<file path="src/rtl/branch_update_ctrl.sv">
// Sequences all writes into the single-port 2-bit counter table: decode allocation resets
// and exec training updates, with an in-order in-flight queue and global history.
module branch_update_ctrl #(
    parameter int unsigned DEPTH  = 4,
    parameter int unsigned IDX_W  = 8,
    parameter int unsigned HIST_W = 4
) (
    input  logic                       clk,
    input  logic                       rst_n,
    input  logic                       d_valid,
    input  logic [IDX_W-1:0]           d_index,
    input  logic                       d_new,
    output logic                       d_ready,
    input  logic                       x_valid,
    input  logic                       x_taken,
    input  logic                       x_mispredict,
    output logic                       tbl_we,
    output logic [1:0]                 tbl_op,
    output logic [IDX_W-1:0]           tbl_index,
    output logic                       tbl_taken,
    output logic [HIST_W-1:0]          history,
    output logic [$clog2(DEPTH+1)-1:0] count,
    output logic                       x_err
);
    localparam int unsigned PTR_W = $clog2(DEPTH);
    localparam int unsigned CNT_W = $clog2(DEPTH + 1);

    localparam logic [1:0] OP_IDLE  = 2'b00;
    localparam logic [1:0] OP_RST   = 2'b01;
    localparam logic [1:0] OP_TRAIN = 2'b10;
    localparam logic [1:0] OP_BOTH  = 2'b11;

    logic [IDX_W-1:0]  mem_q [DEPTH];
    logic [PTR_W-1:0]  rd_ptr_q, rd_ptr_d;
    logic [PTR_W-1:0]  wr_ptr_q, wr_ptr_d;
    logic [CNT_W-1:0]  count_q, count_d;
    logic              rst_pend_q, rst_pend_d;
    logic [IDX_W-1:0]  rst_idx_q, rst_idx_d;
    logic [HIST_W-1:0] hist_q, hist_d;
    logic              tbl_we_q, tbl_we_d;
    logic [1:0]        tbl_op_q, tbl_op_d;
    logic [IDX_W-1:0]  tbl_index_q, tbl_index_d;
    logic              tbl_taken_q, tbl_taken_d;
    logic              x_err_q, x_err_d;

    logic              pop;
    logic              flush;
    logic              push;
    logic [IDX_W-1:0]  head;

    // A pending reset blocks new allocations so only one reset is ever outstanding.
    assign d_ready = rst_n && (count_q < CNT_W'(DEPTH)) && !rst_pend_q;

    always_comb begin
        head        = mem_q[rd_ptr_q];
        pop         = x_valid && (count_q != '0);
        flush       = pop && x_mispredict;
        push        = d_valid && d_ready && !flush;

        rd_ptr_d    = rd_ptr_q;
        wr_ptr_d    = wr_ptr_q;
        count_d     = count_q;
        rst_pend_d  = rst_pend_q;
        rst_idx_d   = rst_idx_q;
        hist_d      = hist_q;
        tbl_we_d    = 1'b0;
        tbl_op_d    = OP_IDLE;
        tbl_index_d = tbl_index_q;
        tbl_taken_d = tbl_taken_q;
        x_err_d     = x_valid && (count_q == '0);

        // Training always owns the write port; a matching pending reset folds into it.
        if (pop) begin
            rd_ptr_d    = rd_ptr_q + PTR_W'(1);
            hist_d      = {hist_q[HIST_W-2:0], x_taken};
            tbl_we_d    = 1'b1;
            tbl_index_d = head;
            tbl_taken_d = x_taken;
            if (rst_pend_q && (rst_idx_q == head)) begin
                tbl_op_d   = OP_BOTH;
                rst_pend_d = 1'b0;
            end else begin
                tbl_op_d   = OP_TRAIN;
            end
        end else if (rst_pend_q) begin
            tbl_we_d    = 1'b1;
            tbl_op_d    = OP_RST;
            tbl_index_d = rst_idx_q;
            rst_pend_d  = 1'b0;
        end

        if (push) begin
            wr_ptr_d = wr_ptr_q + PTR_W'(1);
            if (d_new) begin
                rst_pend_d = 1'b1;
                rst_idx_d  = d_index;
            end
        end

        // A mispredict discards every younger in-flight branch.
        if (flush) begin
            count_d  = '0;
            rd_ptr_d = wr_ptr_q;
        end else begin
            count_d  = count_q + CNT_W'(push) - CNT_W'(pop);
        end
    end

    always_ff @(posedge clk or negedge rst_n) begin
        if (!rst_n) begin
            for (int i = 0; i < int'(DEPTH); i++) begin
                mem_q[i] <= '0;
            end
            rd_ptr_q    <= '0;
            wr_ptr_q    <= '0;
            count_q     <= '0;
            rst_pend_q  <= 1'b0;
            rst_idx_q   <= '0;
            hist_q      <= '0;
            tbl_we_q    <= 1'b0;
            tbl_op_q    <= OP_IDLE;
            tbl_index_q <= '0;
            tbl_taken_q <= 1'b0;
            x_err_q     <= 1'b0;
        end else begin
            if (push) begin
                mem_q[wr_ptr_q] <= d_index;
            end
            rd_ptr_q    <= rd_ptr_d;
            wr_ptr_q    <= wr_ptr_d;
            count_q     <= count_d;
            rst_pend_q  <= rst_pend_d;
            rst_idx_q   <= rst_idx_d;
            hist_q      <= hist_d;
            tbl_we_q    <= tbl_we_d;
            tbl_op_q    <= tbl_op_d;
            tbl_index_q <= tbl_index_d;
            tbl_taken_q <= tbl_taken_d;
            x_err_q     <= x_err_d;
        end
    end

    assign tbl_we    = tbl_we_q;
    assign tbl_op    = tbl_op_q;
    assign tbl_index = tbl_index_q;
    assign tbl_taken = tbl_taken_q;
    assign history   = hist_q;
    assign count     = count_q;
    assign x_err     = x_err_q;

endmodule

</file>
<file path="config.mk">
export PLATFORM = ihp-sg13g2
export DESIGN_NAME = branch_update_ctrl
export DESIGN_NICKNAME = d
export VERILOG_FILES = /design/src/rtl/branch_update_ctrl.sv
export SDC_FILE = /design/constraint.sdc
export NUM_CORES = 1
export LEC_CHECK = 0
export CAP_MARGIN = 20
export CORE_MARGIN = 30
export CORE_UTILIZATION = 37
export CTS_CLUSTER_SIZE = 4
export DETAILED_ROUTE_END_ITERATION = 16
export DONT_BUFFER_PORTS = 1
export MAX_ROUTING_LAYER = Metal4
export PLACE_DENSITY = 0.61
export SLEW_MARGIN = 10
export SYNTH_ARGS = -nofsm -noshare
export SYNTH_HDL_FRONTEND = slang
export SYNTH_SLANG_ARGS = --single-unit
</file>
<file path="constraint.sdc">
create_clock -name clk -period 1.7 [get_ports clk]
set_input_delay 0.17 -clock clk [delete_from_list [all_inputs] [get_ports clk]]
set_output_delay 0.17 -clock clk [all_outputs]
set_load 0.02 [all_outputs]
</file>
==> flow_summary.json, run 1 <==
{
  "endpoint_kind": "flip-flop",
  "synth_xor_xnor_area_share": 0.0303,
  "muxShareOfSynthArea": 0.209,
  "switching_power_mw": 1.27,
  "grt_usage": 0.0569,
  "synth.area.top_cells": "dfrbpq_1, mux2_1, mux4_1, xnor2_1, a21oi_1",
  "clkTransAtPathRegs_ns": 0.03,
  "antenna_cells": 0,
  "min_path_type": "in2reg",
  "sw_frac_of_total": 0.225,
  "final_hold_viol_count": 0,
  "slowest_delay_ns": 0.28,
  "hold_depth": 3,
  "core_area_sq_um": 13900,
  "die_x_um": 179,
  "antenna_left": 0,
  "path_cells": "nor2_2 > nand3_1 > a21oi_2 > nand2_1 > buf_1 > mux2_1",
  "start_util": 0.378,
  "grt_pass1_vias": 1852,
  "port_buffers": 0,
  "worst_pin_slew_ns": 0.285,
  "criticalPathCategory": "reg2reg",
  "period_share": 0.876,
  "insertion_delay_ns": 0.33,
  "tapCellCount": 0,
  "slew_violations": 0,
  "dp_hpwl_um": 6410,
  "gp_congestion": 0.634,
  "vias": 1745,
  "layout.nets": 280,
  "areaGrowthSynthToFinish_pct": 12.8,
  "ys_top_cells_by_count": "dfrbpq_1, mux2_1, a21oi_1",
  "worstPathMaxFanout": 7,
  "wl_um": 9530,
  "failed_checks": "fanout limit",
  "min_delay_worst_endpoint": "count[2]",
  "drtIter0Drc": 32,
  "syn_nets": 234,
  "fin_cells": 263,
  "synth_compound_area_frac": 0.0503,
  "start_kind": "flip-flop",
  "final_layout_size_suffix_gt1_frac": 0.0913,
  "stdcell_area_sq_um": 5940,
  "setup-tns-final_ns": 0,
  "synth_top_area_frac": 0.595,
  "crit_slowest_cell": "dfrbpq_1",
  "reg2reg_depth": 6,
  "final.min_clock_period_ns": 1.49,
  "synth_comb_area_leader": "multiplexers",
  "place_inst": 222,
  "syn_area_per_cell_sq_um": 24.1,
  "dpl-instance-area_sq_um": 5230,
  "total_power_mw": 5.65,
  "synth_top_area_cell": "dfrbpq_1",
  "yosysMostFrequentCell": "dfrbpq_1",
  "rows": 31,
  "clock_skew_ns": 0.00184,
  "grt_max_degree": 19,
  "synth-simple-area-share": 0.0795,
  "rsz0062_at_grt": "no",
  "grt_pass1_wl_um": 13600,
  "die_y_um": 179,
  "drc": 0,
  "firstDrtPassIters": 4,
  "synth_seq_cells": 64,
  "ctsHtreeMaxLevel": 4,
  "wl_per_cell_um": 36.2,
  "comb_power_share": 0.208,
  "ys.flop_type": "dfrbpq_1",
  "synth_seq_area_share": 0.595,
  "synth_area_sq_um": 5270,
  "seqPwrFrac": 0.595,
  "critPathArrivalTime_ns": 1.71,
  "drv_fanout": 1,
  "peakVddDrop_uv": 9940,
  "postSynthCellCount": 219,
  "slew_headroom": 0.886,
  "grt_overflow": 0,
  "outcome": "finished, violations left",
  "hold_ws_ns": 0.0195,
  "pwr-share-clk": 0.196,
  "p_per_area_nw_per_um2": 950,
  "dieArea_sq_um": 32200,
  "post_cts_resized": 0,
  "ff2ff_setup_slack_ns": 0.21,
  "crit_required_ns": 1.92,
  "max_clock_freq_mhz": 672,
  "r2r_start": "count[2]",
  "ioPinCount": 36,
  "crit_start": "count[2]",
  "clk_path_buf_depth": 2,
  "internal_power_mw": 4.37,
  "p_leak_nw": 546,
  "nFillCells": 794,
  "clock-sinks": 64,
  "maxCapViolations": 0,
  "rr_endpoint": "rst_idx_q[3]",
  "via_per_inst": 6.63,
  "synth_cell_type_count": 29,
  "root_buffer": "buf_4",
  "yosysWarnings": 1,
  "cts_buffers": 17,
  "holdCritStartpoint": "x_mispredict",
  "antenna_found_initial": 0,
  "setup_viol": 0,
  "cts_tree": "built"
}
power by group through the flow:
stage | registers (mW) | logic, mW | clock network (mW)
after floorplan | 3.25 | 1.00 | 0
after global placement | 3.40 | 1.13 | 0
after detailed placement | 3.40 | 1.13 | 0
after CTS | 3.39 | 1.18 | 1.13
after global routing | 3.43 | 1.29 | 1.18
final | 3.36 | 1.18 | 1.11
repair_timing:
item | in CTS | in global routing
hold buffers | 16 | 0
setup endpoints to repair | 0 | 0
setup buffers | 0 | 0
hold endpoints to repair | 57 | 0
metrics by stage:
stage	worst slack, ns	utilization
global placement	0.251	0.375
detailed placement	0.219	0.375
CTS	0.209	0.422
global route	0.0871	0.426
floorplan	0.521	-
finish	0.211	0.426
placed cells by master (no fill, tap or decap):
master and instances:
and2_1 10, o21ai_1 12, nand4_1 2, nand3b_1 1
and3_1 1, xnor2_1 10, nor2_1 6, a221oi_1 1
buf_8 16, nand2b_2 1, buf_2 2, nor3_2 1
buf_1 21, mux4_1 8, buf_4 1, xor2_1 1
and4_1 1, mux2_1 44, nand3_1 6, dfrbpq_1 64
nor2b_1 3, nor4_1 1, nor3_1 1, dlygate4sd3_1 16
a21oi_2 1, nand2_1 11, a21oi_1 14, inv_1 5
nor2_2 1, inv_4 1
critical path, delay by kind of cell, from the launching register on:
family / cells / cell delay [ns]
compound gates: 1 / 0.19
buf+inv: 1 / 0.21
flops: 1 / 0.28
simple gates: 3 / 0.54
mux: 1 / 0.16
routing by layer:
metal	vias up	GRT usage	routed length [um]
Metal1	933	-	-
Metal2	804	0.0964	4830
Metal3	8	0.0705	4640
Metal4	0	0	54
Metal5	-	-	0
cells by family (layout without fill, tap and decap cells):
group / after synthesis / count (layout)
flops: 64 / 64
buf+inv: 18 / 62
xor+xnor: 11 / 11
simple gates: 46 / 46
compound gates: 28 / 28
mux: 52 / 52
final cells by class:
class,instances,area [sq um],share of cell area
inverter,6,38.1,0.00641
sequential,64,3140,0.527
clock buffer,17,392,0.0659
timing repair buffer,39,432,0.0726
multi-input combinational,137,1950,0.328
flip-flops by register name (all words and copies together) (netlist names):
name / flops
x_err: 1
tbl_op: 2
history: 4
rst_idx_q: 8
tbl_we: 1
wr_ptr_q: 2
mem_q: 32
tbl_index: 8
rd_ptr_q: 2
count: 3
rst_pend_q: 1
how the worst max path moves through the flow:
| stage | slack [ns] | to |
|---|---|---|
| floorplan | 0.52 | mem_q[24] |
| global placement | 0.25 | mem_q[16] |
| detailed placement | 0.22 | rst_idx_q[7] |
| CTS | 0.21 | rst_idx_q[3] |
| global route | 0.09 | rst_idx_q[7] |
| finish | 0.21 | rst_idx_q[3] |
No activity file was read; power rests on OpenSTA's default activity.
==> run 2, diff against run 1 <==
--- a/config.mk
+++ b/config.mk
@@ -7,12 +7,12 @@
 export LEC_CHECK = 0
 export CAP_MARGIN = 20
 export CORE_MARGIN = 30
-export CORE_UTILIZATION = 37
+export CORE_UTILIZATION = 58
 export CTS_CLUSTER_SIZE = 4
 export DETAILED_ROUTE_END_ITERATION = 16
 export DONT_BUFFER_PORTS = 1
 export MAX_ROUTING_LAYER = Metal4
-export PLACE_DENSITY = 0.61
+export PLACE_DENSITY = 0.86
 export SLEW_MARGIN = 10
 export SYNTH_ARGS = -nofsm -noshare
 export SYNTH_HDL_FRONTEND = slang
==> constraint.sdc (replaced) <==
create_clock -name clk -period 1.7 [get_ports clk]
set_input_delay 0.255 -clock clk [delete_from_list [all_inputs] [get_ports clk]]
set_output_delay 0.255 -clock clk [all_outputs]
set_load 0.02 [all_outputs]
==> flow_summary.json, run 2 (synthesis results as in run 1) <==
{
  "vias": 1736,
  "regMostFlops": "mem_q",
  "ioPinCount": 36,
  "seqPwrFrac": 0.601,
  "internal_power_mw": 4.35,
  "clock-sinks": 64,
  "clkTransAtPathRegs_ns": 0.03,
  "tapCellCount": 0,
  "layout.nets": 255,
  "crit_required_ns": 1.91,
  "antenna_cells": 0,
  "antenna_left": 0,
  "hold_buffers": 0,
  "start_kind": "flip-flop",
  "grt_pass1_vias": 1832,
  "slowest_delay_ns": 0.37,
  "worstPathMaxFanout": 8,
  "nFillCells": 402,
  "min_path_type": "in2async",
  "ff2ff_setup_slack_ns": 0.20,
  "path_buf_inv": 0,
  "slew_violations": 0,
  "rr_endpoint": "mem_q[24]",
  "setup-tns-final_ns": 0,
  "failed_checks": "fanout limit",
  "worst_pin_slew_ns": 0.308,
  "core_area_sq_um": 8980,
  "grt_usage": 0.0717,
  "insertion_delay_ns": 0.33,
  "start_util": 0.587,
  "drv_fanout": 1,
  "max_clock_freq_mhz": 667,
  "cp_top_family": "simple AND/OR/NAND/NOR gates",
  "critPathArrivalTime_ns": 1.71,
  "gp_congestion": 0.613,
  "die_y_um": 155,
  "dp_hpwl_um": 6220,
  "root_buffer": "buf_4",
  "period_share": 0.882,
  "slew_headroom": 0.877,
  "ctsHtreeMaxLevel": 4,
  "comb_power_share": 0.202,
  "setup_viol": 0,
  "largest_reg_flops": 32,
  "grt_max_degree": 68,
  "die_x_um": 155,
  "metal3_usage": 0.0834,
  "final_layout_size_suffix_gt1_frac": 0.0966,
  "r2r_start": "count[2]",
  "switching_power_mw": 1.27,
  "firstDrtPassIters": 4,
  "areaGrowthSynthToFinish_pct": 6.54,
  "pwr-share-clk": 0.197,
  "rows": 25,
  "clk_path_buf_depth": 2,
  "post_cts_resized": 0,
  "p_leak_nw": 253,
  "dieArea_sq_um": 24100,
  "cts_buffers": 17,
  "multi_input_area_sq_um": 1950,
  "wl_um": 8760,
  "gr-max-usage-layer": "Metal2",
  "outcome": "finished, violations left",
  "endpoint_kind": "flip-flop",
  "seq_area_sq_um": 3140,
  "p_per_area_nw_per_um2": 1000,
  "drc": 0,
  "crit_slowest_cell": "and3_1",
  "reg2reg_depth": 5,
  "cts_setup_buffers": 0,
  "maxCapViolations": 0,
  "final.min_clock_period_ns": 1.50,
  "peakVddDrop_uv": 17500,
  "use_metal2": 0.126,
  "antenna_found_initial": 0,
  "criticalPathCategory": "reg2reg",
  "use_metal4": 0.00245,
  "sw_frac_of_total": 0.225,
  "wl_per_cell_um": 36.8,
  "mostFrequentLayoutCells": "dfrbpq_1, mux2_1, buf_8",
  "dpl_worst_slack_ns": 0.226,
  "grt_pass1_wl_um": 13200,
  "port_buffers": 0,
  "cts_tree": "built",
  "final_hold_viol_count": 0,
  "finalWorstSetupSlack_ns": 0.200,
  "grt_overflow": 0,
  "path_cells": "nor2_2 > nand3_1 > a21oi_2 > and3_1 > mux2_1",
  "clock_skew_ns": 0.00346,
  "final_common_cell": "dfrbpq_1",
  "rsz0062_at_grt": "no",
  "drtIter0Drc": 114,
  "via_per_inst": 7.29
}
[run 2: per-stage QoR]
stage / hold slack [ns] / cell area (sq um) / cells / power [mW] / util
after floorplan: 0.291 / 5270 / 219 / 4.26 / -
after global placement: 0.308 / 5220 / 221 / 4.48 / 0.582
after detailed placement: 0.311 / 5220 / 221 / 4.55 / 0.582
after CTS: 0.0386 / 5620 / 238 / 5.66 / 0.625
after global routing: 0.0184 / 5620 / 238 / 5.86 / 0.625
final: 0.0303 / 5620 / 238 / 5.62 / 0.625
[run 2: power by group through the flow]
stage / clock [mW] / sequential [mW] / combinational, mW
after floorplan: 0 / 3.25 / 1.00
after global placement: 0 / 3.40 / 1.09
after detailed placement: 0 / 3.42 / 1.13
after CTS: 1.12 / 3.40 / 1.14
after global routing: 1.19 / 3.44 / 1.23
final: 1.11 / 3.37 / 1.14
[run 2: area by class of cell]
| cell class | instances | share of cell area |
|---|---|---|
| Sequential cell | 64 | 0.558 |
| Clock buffer | 17 | 0.0698 |
| Inverter | 6 | 0.00679 |
| Multi-Input combinational cell | 137 | 0.347 |
| Timing Repair Buffer | 14 | 0.0184 |
[run 2: worst register-to-register path, stage delays in order, from the launching register on]
cell,delay [ns]
dfrbpq_1,0.27
nor2_2,0.12
nand3_1,0.19
a21oi_2,0.20
and3_1,0.37
mux2_1,0.23
[run 2: worst max-delay path by stage]
| stage | from | end | slack, ns | depth (start not counted) |
|---|---|---|---|---|
| floorplan | count[2] | mem_q[24] | 0.52 | 7 |
| global placement | rd_ptr_q[0] | tbl_op[0] | 0.25 | 6 |
| detailed placement | rd_ptr_q[0] | tbl_op[0] | 0.23 | 6 |
| CTS | count[2] | mem_q[24] | 0.21 | 5 |
| global route | count[1] | mem_q[27] | 0.11 | 6 |
| finish | count[2] | mem_q[24] | 0.20 | 5 |
[run 2: routing by layer]
| layer | vias to the layer above | wire (um) |
|---|---|---|
| Metal5 | - | 0 |
| Metal3 | 43 | 3950 |
| Metal2 | 818 | 4540 |
| Metal4 | 0 | 262 |
| Metal1 | 875 | - |
==> run 3, diff against run 2 <==
==> constraint.sdc (replaced) <==
create_clock -name clk -period 1.7 [get_ports clk]
set_input_delay 0.255 -clock clk [delete_from_list [all_inputs] [get_ports clk]]
set_output_delay 0.255 -clock clk [all_outputs]
set_load 0.01 [all_outputs]
==> flow_summary.json, run 3 (synthesis results as in run 1) <==
{
  "clock-sinks": 64,
  "final_common_cell": "dfrbpq_1",
  "p_leak_nw": 253,
  "root_buffer": "buf_4",
  "ctsHtreeMaxLevel": 4,
  "firstDrtPassIters": 4,
  "final_hold_viol_count": 0,
  "dp_hpwl_um": 6020,
  "wl_per_cell_um": 35.6,
  "die_x_um": 155,
  "rsz0062_at_grt": "no",
  "grt_pass1_vias": 1817,
  "mostFrequentLayoutCells": "dfrbpq_1, mux2_1, buf_8",
  "setup-tns-final_ns": 0,
  "maxCapViolations": 0,
  "post_cts_resized": 0,
  "drc": 0,
  "r2r_start": "count[2]",
  "final_layout_size_suffix_gt1_frac": 0.105,
  "final.min_clock_period_ns": 1.56,
  "nFillCells": 396,
  "via_per_inst": 7.00,
  "rr_endpoint": "mem_q[10]",
  "start_kind": "flip-flop",
  "routed-wl-metal3_um": 4080,
  "worst_pin_slew_ns": 0.522,
  "wl_metal2_um": 4230,
  "clock_skew_ns": 0.00299,
  "period_share": 0.915,
  "dr_wl_metal4_um": 169,
  "outcome": "finished, violations left",
  "antenna_found_initial": 0,
  "max_clock_freq_mhz": 643,
  "worstPathMaxFanout": 8,
  "antenna_left": 0,
  "setup_viol": 0,
  "vias": 1666,
  "core_area_sq_um": 8980,
  "criticalPathCategory": "reg2reg",
  "peakVddDrop_uv": 5710,
  "wl_um": 8480,
  "drv_fanout": 1,
  "insertion_delay_ns": 0.33,
  "antenna_cells": 0,
  "port_buffers": 0,
  "cts_tree": "built",
  "ioPinCount": 36,
  "start_util": 0.587,
  "layout.nets": 255,
  "crit_required_ns": 1.91,
  "clkTransAtPathRegs_ns": 0.03,
  "grt_usage": 0.0680,
  "endpoint_kind": "flip-flop",
  "drtIter0Drc": 134,
  "slew_violations": 0,
  "p_per_area_nw_per_um2": 983,
  "slew_headroom": 0.792,
  "rows": 25,
  "reg2reg_depth": 6,
  "min_path_type": "in2async",
  "grt_overflow": 0,
  "grt_pass1_wl_um": 12600,
  "largest_reg_flops": 32,
  "die_y_um": 155,
  "total_power_mw": 5.54,
  "clk_path_buf_depth": 2,
  "tapCellCount": 0,
  "dpl_worst_slack_ns": 0.0327,
  "grt_max_degree": 68,
  "gp_congestion": 0.616,
  "finalWorstSetupSlack_ns": 0.144,
  "regMostFlops": "mem_q",
  "dieArea_sq_um": 24100,
  "critPathArrivalTime_ns": 1.77,
  "failed_checks": "fanout limit",
  "ff2ff_setup_slack_ns": 0.14,
  "cts_buffers": 17,
  "areaGrowthSynthToFinish_pct": 6.82
}
[run 3: cell types whose count changed in the layout (fill, tap and decap cells not counted)]
cell / previous run / this run
buf_1: 13 / 11
buf_4: 1 / 3
[run 3: worst max-delay path by stage]
stage | from | endpoint | slack (ns) | cells after the start
finish | count[2] | mem_q[10] | 0.14 | 6
global route | count[2] | mem_q[10] | 0.03 | 6
CTS | count[2] | mem_q[0] | 0.02 | 6
detailed placement | count[2] | mem_q[4] | 0.03 | 6
global placement | count[2] | mem_q[3] | 0.06 | 6
floorplan | count[2] | mem_q[24] | 0.55 | 7
[run 3: final cells by class]
type | count | area, sq um | share of cell area
clock buffer | 17 | 392 | 0.0696
timing repair buffer | 14 | 118 | 0.0209
inverter | 6 | 38.1 | 0.00677
multi-input combinational | 137 | 1950 | 0.346
sequential | 64 | 3140 | 0.557
[run 3: metal layers]
layer / global-route usage / part of all wire / up-vias
Metal2: 0.112 / 0.50 / 767
Metal3: 0.0853 / 0.48 / 29
Metal5: - / 0 / -
Metal1: - / - / 870
Metal4: 0.00207 / 0.020 / 0
[run 3: power by group]
part	total, mW	internal (mW)	switching (mW)
combinational	1.15	0.700	0.451
clock	1.11	0.707	0.398
sequential	3.28	2.95	0.330
[run 3: worst max-delay path, cell delays in order (launching register included)]
cell and delay (ns):
dfrbpq_1 0.25, nor3_2 0.11, nand2b_2 0.16, inv_4 0.07, a21oi_2 0.14, nand3_1 0.48, mux2_1 0.23
[run 3: stage by stage]
step / cell area (sq um) / cells / util / hold slack (ns)
floorplan: 5270 / 219 / - / 0.291
global placement: 5210 / 219 / 0.580 / 0.308
detailed placement: 5210 / 219 / 0.580 / 0.310
CTS: 5600 / 236 / 0.624 / 0.0297
global route: 5630 / 238 / 0.627 / 0.0233
finish: 5630 / 238 / 0.627 / 0.0306
[run 3: repair_timing]
action | CTS | global route
setup buffers | 0 | 2
hold buffers | 0 | 0
setup endpoints to repair | 0 | 15
